[config.mk]
export PLATFORM = ihp-sg13g2
export DESIGN_NAME = rx_fifo
export DESIGN_NICKNAME = d
export VERILOG_FILES = /design/src/rtl/rx_fifo.sv
export SDC_FILE = /design/constraint.sdc
export NUM_CORES = 1
export LEC_CHECK = 0
export ABC_AREA = 0
export BUFFER_PORTS_ARGS = -buffer_cell sg13g2_buf_4
export CAP_MARGIN = 25
export CORE_ASPECT_RATIO = 1.75
export CORE_MARGIN = 20
export CORE_UTILIZATION = 40
export CTS_CLUSTER_SIZE = 8
export DETAILED_ROUTE_END_ITERATION = 8
export HOLD_SLACK_MARGIN = 0.08
export RECOVER_POWER = 50
export SYNTH_ARGS = -nofsm -noshare
export SYNTH_HDL_FRONTEND = slang
export SYNTH_SLANG_ARGS = --single-unit
[constraint.sdc]
create_clock -name clk -period 2.7 [get_ports clk]
set_input_delay 0.135 -clock clk [delete_from_list [all_inputs] [get_ports clk]]
set_output_delay 0.135 -clock clk [all_outputs]
set_load 0.01 [all_outputs]
[src/rtl/rx_fifo.sv]
// Router receive-path flit buffer: write/full in, read/empty out, occupancy and sticky error flags.
// Define RX_FIFO_FWFT_EN for first-word-fall-through output; default is a registered read port.

`ifndef SIZE
`define SIZE 8
`endif

module rx_fifo #(
  parameter int unsigned DEPTH_LOG2 = 3
) (
  input  logic                  clk,
  input  logic                  reset,
  input  logic                  fifo_write,
  input  logic [`SIZE-1:0]      fifo_data_in,
  output logic                  fifo_full,
  input  logic                  fifo_read,
  output logic                  fifo_empty,
  output logic [`SIZE-1:0]      fifo_data_out,
  output logic [DEPTH_LOG2:0]   fifo_count,
  output logic                  fifo_overflow,
  output logic                  fifo_underflow
);

  localparam int unsigned DW    = `SIZE;
  localparam int unsigned DEPTH = 1 << DEPTH_LOG2;
  localparam int unsigned PW    = DEPTH_LOG2;
  localparam int unsigned CW    = DEPTH_LOG2 + 1;

  logic [DW-1:0] mem [DEPTH];
  logic [PW-1:0] wr_ptr;
  logic [PW-1:0] rd_ptr;
  logic [CW-1:0] count;
  logic          overflow;
  logic          underflow;
  logic          push;
  logic          pop;

  // Status is decoded from the count register only, never from the request inputs.
  assign fifo_full      = (count == CW'(DEPTH));
  assign fifo_empty     = (count == '0);
  assign fifo_count     = count;
  assign fifo_overflow  = overflow;
  assign fifo_underflow = underflow;

  assign push = fifo_write && !fifo_full;
  assign pop  = fifo_read  && !fifo_empty;

  // Storage is deliberately left uninitialised by reset.
  always_ff @(posedge clk) begin
    if (push) begin
      mem[wr_ptr] <= fifo_data_in;
    end
  end

  always_ff @(posedge clk) begin
    if (reset) begin
      wr_ptr <= '0;
      rd_ptr <= '0;
    end else begin
      if (push) begin
        wr_ptr <= wr_ptr + PW'(1);
      end
      if (pop) begin
        rd_ptr <= rd_ptr + PW'(1);
      end
    end
  end

  always_ff @(posedge clk) begin
    if (reset) begin
      count <= '0;
    end else begin
      case ({push, pop})
        2'b10:   count <= count + CW'(1);
        2'b01:   count <= count - CW'(1);
        default: count <= count;
      endcase
    end
  end

  // Sticky debug flags; only reset clears them.
  always_ff @(posedge clk) begin
    if (reset) begin
      overflow  <= 1'b0;
      underflow <= 1'b0;
    end else begin
      if (fifo_write && fifo_full) begin
        overflow <= 1'b1;
      end
      if (fifo_read && fifo_empty) begin
        underflow <= 1'b1;
      end
    end
  end

`ifdef RX_FIFO_FWFT_EN
  assign fifo_data_out = fifo_empty ? '0 : mem[rd_ptr];
`else
  logic [DW-1:0] data_q;

  // Popped flit is captured at the pop edge and held until the next accepted pop.
  always_ff @(posedge clk) begin
    if (reset) begin
      data_q <= '0;
    end else if (pop) begin
      data_q <= mem[rd_ptr];
    end
  end

  assign fifo_data_out = data_q;
`endif

endmodule
======== Yosys cells after proc, flatten, opt, wreduce, memory -nomap -nowiden ========
Memories as Yosys holds them, arrays and structs flattened. A register that Yosys moved wholly into a read port is not among the register bits.
Cells that the tools add are included.
word-level totals
  register bits after elaboration ......... 12
  bits in writable memories ............... 64
  word-level logic and storage cells ...... 24
  memories kept ........................... 1
operators by class
  add/subtract/negate cells ............... 4
  eq/ne operators ......................... 3
  muxes and demuxes ....................... 3
  reductions and logical operators ........ 8
memory list
  memory  words  width  read ports  clocked after memory_dff  write ports  RTL line  source
  mem     8      8      1           1                         1            29        logic [DW-1:0] mem [DEPTH];
operators with widths
  operator             number
  $pmux 4 s2           1
  $add 3x1->3 const B  2
  $add 4x1->4 const B  1
  $eq 4x4->1 const B   1
  $logic_and 1x1->1    4
  $logic_not 4->1      1
  $sub 4x1->4 const B  1
  $eq 2x1->1 const B   1
  $eq 2x2->1 const B   1
  $logic_not 1->1      2
  $mux 1               2
  $reduce_bool 2->1    1

======== Logic depth before layout (Yosys ltp) ========
Gate-level depths: netlist of run 1.
  word-level depth ........................ 5
  mapped depth ............................ 7
  gate-level depth less buffers ........... 4

======== Worst setup path before layout of run 1 ========
OpenSTA, ideal clock, no wires.
  path type ............................... register to register
  from .................................... reg count[0] (netlist: fifo_count[0])
  to ...................................... mem mem[1][0] (netlist bit)
  library setup time ...................... 122 ps
  arrival time ............................ 1093 ps
  required time ........................... 2578 ps
  setup slack ............................. 1485 ps
  cell stages (with the launch flop) ...... 7
  period minus slack after synthesis ...... 1215 ps
  cell sequence ........................... dfrbpq_1 -> buf_8 -> nor3_2 -> a21o_1 -> buf_4 -> nor4_2 -> mux2_1
on the way
  longest elaborated chain between the ends .. 5
ends and longest elaborated chain
  what                          RTL line  source
  start: declaration            32        logic [CW-1:0] count;
  start signal: assignment      74        2'b10: count <= count + CW'(1);
  start signal: assignment      75        2'b01: count <= count - CW'(1);
  start signal: assignment      76        default: count <= count;
  $eq 4x4->1                    39        assign fifo_full = (count == CW'(DEPTH));
  $logic_not 1->1               45        assign push = fifo_write && !fifo_full;
  $logic_and 1x1->1             45
  $mux 1                        50        if (push) begin
  $mux 1 (not written as such)  51        mem[wr_ptr] <= fifo_data_in;
  end: declaration              29
No other way between the ends.

======== Worst setup path after layout of run 1 ========
  from .................................... in fifo_write
  to ...................................... mem mem[1][2] (netlist bit)
on the way
  longest elaborated chain between the ends .. 3
ends and longest elaborated chain
  what                          RTL line  source
  start: declaration            13        input logic fifo_write,
  $logic_and 1x1->1             45
  $mux 1                        50
  $mux 1 (not written as such)  51
No other way between the ends.

==> implementation parameters, run 1 <==
Parameter                              Value

Status
  Outcome ... finished with violations
  Violated checks ... max-fanout violations

Logic synthesis
  Cell taking the most area after synthesis ... dfrbpq_1
  Leading cell types by total area after synthesis ... dfrbpq_1 (58%), mux2_1 (17%), mux4_1 (8.6%), a21oi_1 (3.1%), o21ai_1 (1.5%)
  Count of cell types in the netlist ... 28
  Syn. warnings ... 1
  Area of the mapped netlist ... between 7000 and 8000 sq um
  Number of synthesized register bits ... 84
  Post-Syn Area per Cell ... ~25 sq um
  Area share of the largest cell type after synthesis ... between 50 and 60%
  Synthesized instance count ... about 290
  Share of synthesized area occupied by flip-flops and latches ... about 58%

Timing
  Number of max-slew violations in the final report ... 0
  Number of max-fanout violations in the final report ... 1
  Worst slew margin relative to its limit ... 70.5%
  Summed negative setup slack over all endpoints ... 0 ns
  Endpoints failing hold ... 0
  Final setup violation count ... 0
  Worst hold slack after final layout ... approximately 0.15 ns
  Tmin final ... about 1.6 ns
  Transition at the pin with the smallest max-transition slack ... 0.740 ns
  Tcrit/Tclk final ... between 50% and 60%
  Max Freq ... around 630 MHz
  Unrepaired setup endpoints after global routing ... no
  Clock tree skew after final layout ... ~0.019 ns

Placement
  Port Buffer Count ... 27
  Final GP Congestion ... 0.495
  Instance area after placement ... ~8000 sq um
  Number of cells in the design after placement ... between 300 and 400
  Total half-perimeter wirelength after legalization and detailed placement ... 8420 um

Floorplan
  Tap cell count ... 0
  Starting density of the core ... between 40% and 50%
  Floorplan die area ... just over 30000 sq um
  Number of I/O pins ... 28
  Floorplan die width ... 141 um
  Number of core rows ... 45
  Core area ... 17100 sq um
  Chip Height ... 216 um

Setup path
  Beginning of the critical path ... fifo_write
  CP bufs+invs ... 3
  Data required time of the critical path ... ~2.9 ns
  Origin of the critical flop-to-flop path ... fifo_count[0]$_SDFFE_PP0P_
  Worst Reg2Reg Path Length in Cells ... 4
  Largest delay contributor family on the critical path ... simple AND/OR/NAND/NOR gates
  Worst R2R Setup Slack ... about 1.2 ns
  Crit path capture type ... register
  Critical path class ... input port to register
  Endpoint arrival time on the critical path ... roughly 1.8 ns
  Worst reg2reg path endpoint ... mem[1][2]$_DFFE_PP_
  Cell Chain, Critical Path ... dlygate4sd3_1, buf_1, inv_1, a21o_1, nor4_2, mux2_1
  Max incr delay on CP ... 0.60 ns
  Nature of the critical path startpoint ... input port
  Slowest library cell on the worst path ... nor4_2
  Largest fanout on the critical path ... 8

Route
  Iteration count of the initial detailed-routing pass ... 4
  DRC violations left ... 0
  Routed wire length ... roughly 12000 um
  Post-route Metal2 wirelength ... 6830 um
  Starting DRT DRC Count ... between 100 and 150
  WL per Instance ... approximately 28 um
  Highest routing layer actually used ... Metal4
  Metal3 Routed Length ... ~5100 um
  Via total after detailed routing ... 2472
  Routed via count divided by cell count ... ~5.7
  Antenna-violating nets left ... 0
  Routed wire length on Metal4 ... roughly 190 um

Final layout
  Sequential cell area ... 4120 sq um
  Multi-input gate area in the final layout ... 2720 sq um
  Finished Layout Cells ... between 400 and 500
  Area added between synthesis and finish ... 25.7%
  Layout Nets ... between 400 and 500
  Number of antenna diodes ... 0
  Fillers ... slightly above 900
  Final Cell Area ... about 9000 sq um
  Proportion of layout cells with a drive suffix above 1 ... roughly 7.4%

Worst hold path
  Critical hold path startpoint ... fifo_read
  WHS Path Cells ... 3
  Worst Hold Path EP ... fifo_data_out[3]$_SDFFE_PP0P_
  Type of the most critical hold path ... input port to register

Global routing
  Congestion Overflow GR ... 0
  Number of antenna violations at the first check in global routing ... 0
  First-pass GRT wire length ... between 15000 and 20000 um
  GRT Overall Usage ... under 10%
  Maximum number of pins on one net before global-route repair ... 17
  Number of global-route vias before repair ... around 2600

Power and ir drop
  Share of total power in sequential cells ... 54.8%
  Leak ... between 0.5 and 0.6 uW
  Switching power ... 615 uW
  Switch share ... between 15 and 20%
  Cell internal power dissipation ... roughly 3100 uW
  Total power ... 3690 uW
  Worst voltage drop across the vdd grid ... 0.00350 V
  Power Density ... ~410 nW/um^2
  Clock power frac ... between 30% and 40%
  Relative contribution of combinational cells to total power ... around a tenth

Clocking
  Maximum root-to-sink buffer count ... 2
  Post-CTS resize count ... 0
  Number of buffers created by CTS ... 17
  Cell chosen for the clock root ... buf_8
  Source-to-sink clock delay at the later pin of the worst-skew pair ... just over 0.3 ns
  Hold-fix buffer count after cts ... 10
  Clock slew at reported path FFs ... approximately 0.030 ns
  TritonCTS clock tree ... built
  TritonCTS Sinks ... 84
  Count of H-tree levels built during CTS ... 4
  Setup Buffers After CTS ... 0

Run
  Max-Cap Viols ... 0
[synth_stat cells (all sizes together)]
cell type and n:
xnor2 3, xor2 2, or2 1, mux4 16
dfrbpq 84, a21o 1, and2 2, or4 1
nand3b 1, mux2 65, nand2b 2, a21oi 25
o21ai 12, nand2 3, tiehi 1, inv 7
nor4 3, nor2b 11, a221oi 2, nand3 4
nor2 9, nand4 8, nor3 2, buf 20
[tightest hold or removal path, stage by stage]
cell,delay (ns)
buf_4,0.06
and2_1,0.12
a21oi_1,0.08
[power groups by stage]
stage | logic [uW] | registers (uW) | clock network [uW]
5_1_grt | 395 | 2040 | 1370
4_1_cts | 373 | 2020 | 1320
3_3_place_gp | 353 | 2030 | 0
3_5_place_dp | 360 | 2040 | 0
2_1_floorplan | 287 | 2000 | 0
6_report | 362 | 2020 | 1300
[worst max path at each step]
stage | end | cells past startpoint
finish | mem[1][2]$_DFFE_PP_ | 6
global route | mem[5][7]$_DFFE_PP_ | 6
CTS | mem[1][7]$_DFFE_PP_ | 6
detailed placement | mem[5][4]$_DFFE_PP_ | 4
global placement | fifo_data_out[6]$_SDFFE_PP0P_ | 5
floorplan | mem[1][0]$_DFFE_PP_ | 6
[cells in the final DEF (no fill, tap or decap), drive strengths merged]
master       Yosys  routed
a21o             1       1
a21oi           25      25
a221oi           2       2
and2             2       2
buf             20      53
dfrbpq          84      84
dlygate4sd2      0       9
dlygate4sd3      0      10
inv              7      19
mux2            65      65
mux4            16      16
nand2            3       3
nand2b           2       2
nand3            4       4
nand3b           1       1
nand4            8       8
nor2             9       9
nor2b           11      11
nor3             2       2
nor4             3       3
o21ai           12      12
or2              1       1
or4              1       1
tiehi            1      84
xnor2            3       3
xor2             2       2
[flip-flops by register name (all words and copies together) (netlist names)]
name and count:
fifo_count 4, fifo_data_out 8, fifo_overflow 1, fifo_underflow 1
mem 64, rd_ptr 3, wr_ptr 3
[cell families (layout without fill, tap and decap cells)]
group	count (synthesis)	count (layout)	share of synthesized area [%]
flip-flops	84	84	57.9
AND/OR/NAND/NOR	47	47	6.77
AO/OA/AOI/OAI	40	40	5.39
buffers and inverters	27	91	3.58
other	1	84	0.102
XOR/XNOR	5	5	1.02
multiplexers	81	81	25.2
[layout make-up]
type	count	area share (%)
tie cells	84	6.83
clock buffers	17	8.40
inverters	7	0.427
flip-flops and latches	84	46.1
clock inverters	12	0.732
multi-input cells	173	30.5
repair buffers	55	7.03
[through the flow]
step | setup slack, ns | utilization [%]
floorplan | 1.49 | -
global placement | 1.20 | 46.9
detailed placement | 1.18 | 46.9
CTS | 1.16 | 52.7
global route | 1.00 | 52.3
finish | 1.11 | 52.3
[per-layer routing]
layer	global-route usage, %	up-vias
Metal4	0	0
Metal3	8.49	39
Metal1	-	1330
Metal2	15.1	1103
Metal5	0	-
Note: power is estimated with default switching activity, not from simulation.
==> run 2: changes to the inputs <==
- ABC_AREA: 0 -> 1
- clock period: 2.7 -> 1.5 ns (I/O delays scaled with it)
==> run 2 against run 1 <==
  * The flow still finishes with violations (max-fanout violations)
  * Critical path depth increased by 5
  * Sequential power increased by 100%
  * Non-clock buffer count increased by 15
  * Worst setup slack got worse by 0.94 ns
  * Final cell count increased by 39%
  * Sequential share of layout area decreased by 0.64 points
  * Count of clock-buffer cells in the layout unchanged
==> implementation parameters, run 2 <==
Parameter                              Value

Clocking
  TritonCTS clock tree ... built
  Cell chosen for the clock root ... buf_8
  Source-to-sink clock delay at the later pin of the worst-skew pair ... 0.30 ns (about the same)
  Clock slew at reported path FFs ... 0.03 ns (about the same)
  TritonCTS Sinks ... 84 (unchanged)
  Number of buffers created by CTS ... 17 (unchanged)
  Count of H-tree levels built during CTS ... 4 (unchanged)
  Maximum root-to-sink buffer count ... 2 (unchanged)

Global routing
  GRT Overall Usage ... 6.66% (+0.93 points)
  Congestion Overflow GR ... 0 (unchanged)
  Number of antenna violations at the first check in global routing ... 0 (unchanged)
  First-pass GRT wire length ... 22000 um (+19%)
  Maximum number of pins on one net before global-route repair ... 17 (unchanged)
  Number of global-route vias before repair ... 3360 (+28%)

Logic synthesis
  Syn. warnings ... 1 (unchanged)
  Number of synthesized register bits ... 84 (unchanged)
  Main combinational cell family by area after synthesis ... simple AND/OR/NAND/NOR gates
  Mux contribution to synthesized area ... 0% (-25 points)
  Dominant register cell in the synthesized netlist ... dfrbpq_1
  Post-Syn Area per Cell ... 16.1 sq um (-35%)
  Count of cell types in the netlist ... 23 (-18%)
  Area of the mapped netlist ... 7090 sq um (-0.20%)
  Leading cell types by total area after synthesis ... dfrbpq_1 (58%), o21ai_1 (9.9%), nand2_1 (9.8%), a21oi_1 (4.6%), nand3_1 (4.6%)
  Most common cell in the synthesized netlist ... nand2_1
  Synthesized-area fraction occupied by xor and xnor cells ... 0% (-1.0 points)
  Cell taking the most area after synthesis ... dfrbpq_1
  Area share of and/or/nand/nor cells after synthesis ... 21.5% (+15 points)
  Synthesized instance count ... 440 (+54%)
  Share of synthesized area occupied by flip-flops and latches ... 58.1% (+0.12 points)
  Top cell types by occurrence after synthesis ... nand2_1 (96), dfrbpq_1 (84), o21ai_1 (77), a21oi_1 (36), nand3_1 (36)
  Area share of the largest cell type after synthesis ... 58.1% (+0.12 points)
  Compound-Gate Fraction of Synth Area ... 15.1% (+9.7 points)

Route
  Antenna-violating nets left ... 0 (unchanged)
  Starting DRT DRC Count ... 169 (+37%)
  Routed wire length ... 14100 um (+17%)
  DRC violations left ... 0 (unchanged)
  Post-route Metal2 wirelength ... 8070 um (+18%)
  Iteration count of the initial detailed-routing pass ... 4 (unchanged)
  Metal3 Routed Length ... 4960 um (-2.0%)
  Via total after detailed routing ... 3366 (+36%)
  WL per Instance ... 23.5 um (-16%)
  Routed via count divided by cell count ... 5.60 (-2.1%)
  Routed wire length on Metal4 ... 1070 um (+470%)

Floorplan
  Starting density of the core ... 41.5% (-0.085 points)
  Number of I/O pins ... 28 (unchanged)
  Chip Height ... 216 um (about the same)
  Number of core rows ... 45 (unchanged)
  Tap cell count ... 0 (unchanged)
  Floorplan die width ... 141 um (about the same)
  Core area ... 17100 sq um (unchanged)
  Floorplan die area ... 30400 sq um (-0.15%)

Final layout
  Layout Nets ... 603 (+39%)
  Most frequent cells in the layout ... nand2_1 (99), dfrbpq_1 (84), tiehi (84)
  Number of antenna diodes ... 0 (unchanged)
  Register containing the most flip-flops in the final layout ... mem
  Most frequent standard cell in the layout excluding fill and tap cells ... nand2_1
  Number of flip-flops under the largest register name ... 64 (unchanged)
  Proportion of layout cells with a drive suffix above 1 ... 6.49% (-0.92 points)
  Utilization after layout ... 53.0% (+0.73 points)
  Area added between synthesis and finish ... 27.7%

Setup path
  Largest fanout on the critical path ... 6 (-2)
  Nature of the critical path startpoint ... register
  Critical path class ... register to register
  Crit path capture type ... register
  Data required time of the critical path ... 1.68 ns (-1.19 ns)
  Cell Chain, Critical Path ... inv_4, nand3_1, nand2_1, inv_2, nand2_1, nand2_1, nand2_1, nand2_1, nand2_1, nand2b_1, nor2b_1
  CP bufs+invs ... 2 (-1)
  Slowest library cell on the worst path ... dfrbpq_1
  Largest delay contributor family on the critical path ... simple AND/OR/NAND/NOR gates
  Endpoint arrival time on the critical path ... 1.51 ns (-0.26 ns)
  Crit-path most repeated cell ... nand2_1
  Max incr delay on CP ... 0.25 ns (-0.35 ns)

Timing
  Tcrit/Tclk final ... 89.0%
  Number of max-slew violations in the final report ... 0 (unchanged)
  Clock tree skew after final layout ... 0.00970 ns (-0.00917 ns)
  Final setup violation count ... 0 (unchanged)
  Number of max-fanout violations in the final report ... 1 (unchanged)
  Endpoints failing hold ... 0 (unchanged)
  Transition at the pin with the smallest max-transition slack ... 0.348 ns (-0.393 ns)
  Summed negative setup slack over all endpoints ... 0 ns (unchanged)
  Worst slew margin relative to its limit ... 86.1% (+16 points)
  Tmin final ... approximately 1.3 ns
  Max Freq ... roughly 750 MHz
  Unrepaired setup endpoints after global routing ... no

Worst hold path
  Type of the most critical hold path ... input port to register

Power and ir drop
  Worst voltage drop across the vdd grid ... 0.00591 V (+69%)
  Power Density ... 863 nW/um^2 (+110%)
  Leak ... 0.548 uW (-2.9%)

Placement
  Port Buffer Count ... 27 (unchanged)
  Final GP Congestion ... 0.486 (-1.9%)
  Total half-perimeter wirelength after legalization and detailed placement ... 10900 um (+30%)

Run
  Max-Cap Viols ... 0 (unchanged)

Status
  Violated checks ... max-fanout violations
  Outcome ... finished with violations
[run 2: changes by cell type after synthesis, moves of 9 or more]
cell	previous run	this run
o21ai_1	12	77
a21oi_1	24	36
mux2_1	65	0
inv_1	7	26
nor2_1	9	18
mux4_1	16	0
nand2_1	3	96
nand3_1	4	36
nand2b_1	2	17
[run 2: power by group]
| group | total, uW | internal, uW | switching [uW] |
|---|---|---|---|
| Sequential | 4120 | 3870 | 246 |
| Combinational | 1340 | 562 | 781 |
| Clock | 2350 | 1620 | 733 |
[run 2: worst reg2reg max path, stage delays in order (launching register included)]
cell and delay (ns):
dfrbpq_1 0.25, inv_4 0.06, nand3_1 0.06, nand2_1 0.20, inv_2 0.13, nand2_1 0.10, nand2_1 0.06, nand2_1 0.08
nand2_1 0.06, nand2_1 0.06, nand2b_1 0.05, nor2b_1 0.09
[run 2: cells by family after synthesis]
kind of cell | Yosys count
buf+inv | 50
flops | 84
simple gates | 188
compound gates | 117
other cells | 1
[run 2: layout make-up]
class	count	area, sq um
fill	979	8010
sequential	84	4120
multi-input combinational	305	2580
timing repair buffer	70	760
clock buffer	17	749
tie	84	610
inverter	29	167
clock inverter	12	65.3
[run 2: stage by stage]
stage	hold WS, ns	power (uW)	area, sq um	setup slack (ns)	std cells
finish	0.132	7810	9050	0.165	601
global route	0.136	8160	9050	0.0282	601
CTS	0.123	7930	9110	0.0467	601
detailed placement	0.248	5540	8130	0.0552	562
global placement	0.246	5500	8130	0.119	562
floorplan	0.134	4970	7690	0.436	523
[run 2: worst paths after layout]
check	from	endpoint	slack, ns	cells past startpoint
worst max-delay path	fifo_count[0]$_SDFFE_PP0P_	fifo_count[2]$_SDFFE_PP0P_	0.17	11
worst min-delay path	fifo_data_in[1]	mem[5][1]$_DFFE_PP_	0.13	3
worst max register to register	fifo_count[0]$_SDFFE_PP0P_	fifo_count[2]$_SDFFE_PP0P_	0.17	11
worst min register to register	fifo_underflow$_SDFFE_PP0P_	fifo_underflow$_SDFFE_PP0P_	0.28	2
[run 2: timing repair]
item / 4_1_cts / 5_1_grt
resized for setup: 0 / 1
setup endpoints to repair: 0 / 3
setup buffers: 0 / 0
hold buffers: 10 / 0
endpoints found under the hold margin: 14 / 0
[run 2: per-layer routing]
| metal | track usage, % | share of wire, % |
|---|---|---|
| Metal2 | 19.4 | 57 |
| Metal4 | 0.647 | 7.6 |
| Metal3 | 8.00 | 35 |
| Metal5 | 0 | 0 |
==> run 3: changes to the inputs <==
- clock period: 1.5 -> 1.3 ns (I/O delays scaled with it)
==> run 3 against run 2 <==
  * The run still ends with max-fanout violations unresolved
  * Critical path depth fell by 2
  * Via count fell by 0.65%
  * First-iteration DRC count fell by 22%
  * Sequential cell count did not move
  * Largest power group unchanged
==> implementation parameters, run 3 (synthesis results as in run 2) <==
Parameter                              Value

Timing
  Unrepaired setup endpoints after global routing ... yes
  Endpoints failing hold ... 0 (unchanged)
  Worst slew margin relative to its limit ... 90.0% (+3.9 points)
  Transition at the pin with the smallest max-transition slack ... 0.250 ns (-0.0979 ns)
  Tcrit/Tclk final ... 93.2% (+4.2 points)
  Number of max-slew violations in the final report ... 0 (unchanged)
  Final setup violation count ... 0 (unchanged)
  Clock tree skew after final layout ... 0.00630 ns (-0.00340 ns)
  Max Freq ... 825 MHz (+10%)
  Number of max-fanout violations in the final report ... 1 (unchanged)
  Tmin final ... 1.21 ns (-0.123 ns)
  Summed negative setup slack over all endpoints ... 0 ns (unchanged)

Route
  WL per Instance ... 22.4 um (-4.4%)
  Routed wire length on Metal4 ... 719 um (-33%)
  Highest routing layer actually used ... Metal4
  Metal3 Routed Length ... 4680 um (-5.8%)
  Starting DRT DRC Count ... 132 (-22%)
  Antenna-violating nets left ... 0 (unchanged)
  Iteration count of the initial detailed-routing pass ... 4 (unchanged)
  Routed via count divided by cell count ... 5.46 (-2.4%)
  Via total after detailed routing ... 3344 (-0.65%)
  DRC violations left ... 0 (unchanged)
  Routed wire length ... 13700 um (-2.6%)
  Post-route Metal2 wirelength ... 8340 um (+3.3%)

Clocking
  Count of H-tree levels built during CTS ... 4 (unchanged)
  Source-to-sink clock delay at the later pin of the worst-skew pair ... 0.29 ns (about the same)
  TritonCTS Sinks ... 84 (unchanged)
  Cell chosen for the clock root ... buf_8
  Maximum root-to-sink buffer count ... 2 (unchanged)
  Number of buffers created by CTS ... 17 (unchanged)
  TritonCTS clock tree ... built
  Clock slew at reported path FFs ... 0.03 ns (about the same)

Setup path
  Data required time of the critical path ... 1.46 ns (-0.22 ns)
  Crit path capture type ... register
  Largest delay contributor family on the critical path ... simple AND/OR/NAND/NOR gates
  CP bufs+invs ... 3 (+1)
  Slowest library cell on the worst path ... dfrbpq_1
  Largest fanout on the critical path ... 6 (unchanged)
  Cell Chain, Critical Path ... inv_4, nand3_1, nand2_2, nor2_2, inv_2, nor3_2, buf_1, nand2_1, o21ai_1
  Critical path class ... register to register
  Nature of the critical path startpoint ... register
  Max incr delay on CP ... 0.25 ns (about the same)
  Endpoint arrival time on the critical path ... 1.37 ns (-0.14 ns)

Final layout
  Finished Layout Cells ... 612 (+1.8%)
  Layout Nets ... 614 (+1.8%)
  Proportion of layout cells with a drive suffix above 1 ... 9.80% (+3.3 points)
  Area added between synthesis and finish ... 29.7%
  Number of flip-flops under the largest register name ... 64 (unchanged)
  Most frequent cells in the layout ... nand2_1 (95), tiehi (84), dfrbpq_1 (83)
  Most frequent standard cell in the layout excluding fill and tap cells ... nand2_1
  Number of antenna diodes ... 0 (unchanged)
  Register containing the most flip-flops in the final layout ... mem
  Fillers ... 996 (+1.7%)

Global routing
  Congestion Overflow GR ... 0 (unchanged)
  Number of antenna violations at the first check in global routing ... 0 (unchanged)
  Maximum number of pins on one net before global-route repair ... 17 (unchanged)
  Number of global-route vias before repair ... 3371 (+0.33%)
  GRT Overall Usage ... 6.51% (-0.15 points)
  First-pass GRT wire length ... 22000 um (-0.36%)

Power and ir drop
  Cell internal power dissipation ... 7040 uW (+16%)
  Worst voltage drop across the vdd grid ... 0.0196 V (+230%)
  Leak ... 0.540 uW (-1.4%)
  Relative contribution of combinational cells to total power ... 18.2% (+1.0 points)
  Share of total power in sequential cells ... 52.1% (-0.6 points)
  Switching power ... 2020 uW (+15%)
  Power Density ... 986 nW/um^2 (+14%)
  Clock power frac ... 29.7% (-0.4 points)
  Switch share ... 22.3% (-0.19 points)

Floorplan
  Floorplan die width ... 141 um (unchanged)
  Chip Height ... 216 um (unchanged)
  Floorplan die area ... 30400 sq um (unchanged)
  Core area ... 17100 sq um (unchanged)
  Number of core rows ... 45 (unchanged)
  Tap cell count ... 0 (unchanged)
  Number of I/O pins ... 28 (unchanged)
  Starting density of the core ... 41.5% (unchanged)

Status
  Violated checks ... max-fanout violations
  Outcome ... finished with violations

Worst hold path
  Type of the most critical hold path ... input port to register

Placement
  Final GP Congestion ... 0.479 (-1.4%)
  Number of cells in the design after placement ... 571 (+1.6%)
  Port Buffer Count ... 27 (unchanged)
  Total half-perimeter wirelength after legalization and detailed placement ... 10700 um (-2.3%)

Run
  Max-Cap Viols ... 0 (unchanged)
[run 3: timing repair]
item                                   in CTS  in global routing
hold buffers                               11                  0
setup buffers                               0                  1
setup endpoints to repair                   0                 21
resized for setup                           0                  6
endpoints found under the hold margin      16                  0
[run 3: worst register-to-register path, delay by kind of cell, from the launching register on]
kind,cells,stage delay [ns]
and+or+nand+nor,5,0.52
buffers and inverters,3,0.26
DFF,1,0.25
AOI/OAI and AO/OA,1,0.04
[run 3: final timing paths]
| path | startpoint | endpoint | slack, ns | cells after the start |
|---|---|---|---|---|
| max | fifo_count[0]$_SDFFE_PP0P_ | mem[5][7]$_DFFE_PP_ | 0.09 | 9 |
| min reg2reg | fifo_underflow$_SDFFE_PP0P_ | fifo_underflow$_SDFFE_PP0P_ | 0.29 | 2 |
| max reg2reg | fifo_count[0]$_SDFFE_PP0P_ | mem[5][7]$_DFFE_PP_ | 0.09 | 9 |
| min | fifo_data_in[1] | mem[5][1]$_DFFE_PP_ | 0.13 | 3 |
[run 3: metrics by stage]
step	worst slack, ns	util [%]	power, uW	instance area (sq um)	hold WS [ns]
floorplan	0.236	-	5740	7690	0.124
global placement	0.116	48.2	6380	8220	0.232
detailed placement	0.0751	48.2	6430	8220	0.234
CTS	0.0789	54.0	9180	9220	0.128
global route	-0.0126	53.9	9500	9190	0.152
finish	0.0885	53.9	9070	9190	0.129
[run 3: final cells by class]
cell class | instances | area [sq um] | share of cell area [%]
sequential | 84 | 4120 | 44.8
multi-input combinational | 305 | 2600 | 28.3
timing repair buffer | 81 | 882 | 9.59
clock buffer | 17 | 749 | 8.15
tie | 84 | 610 | 6.63
inverter | 29 | 167 | 1.82
clock inverter | 12 | 65.3 | 0.711
[run 3: power groups by stage]
stage	registers, uW	clock network, uW	logic (uW)
2_1_floorplan	4710	0	1030
3_3_place_gp	4750	0	1630
3_5_place_dp	4760	0	1660
4_1_cts	4740	2740	1700
5_1_grt	4790	2830	1880
6_report	4720	2690	1650
[run 3: layer usage]
| metal | up-vias | GRT usage (%) |
|---|---|---|
| Metal3 | 99 | 7.95 |
| Metal1 | 1784 | - |
| Metal4 | 0 | 0.226 |
| Metal2 | 1461 | 19.2 |
| Metal5 | - | 0 |
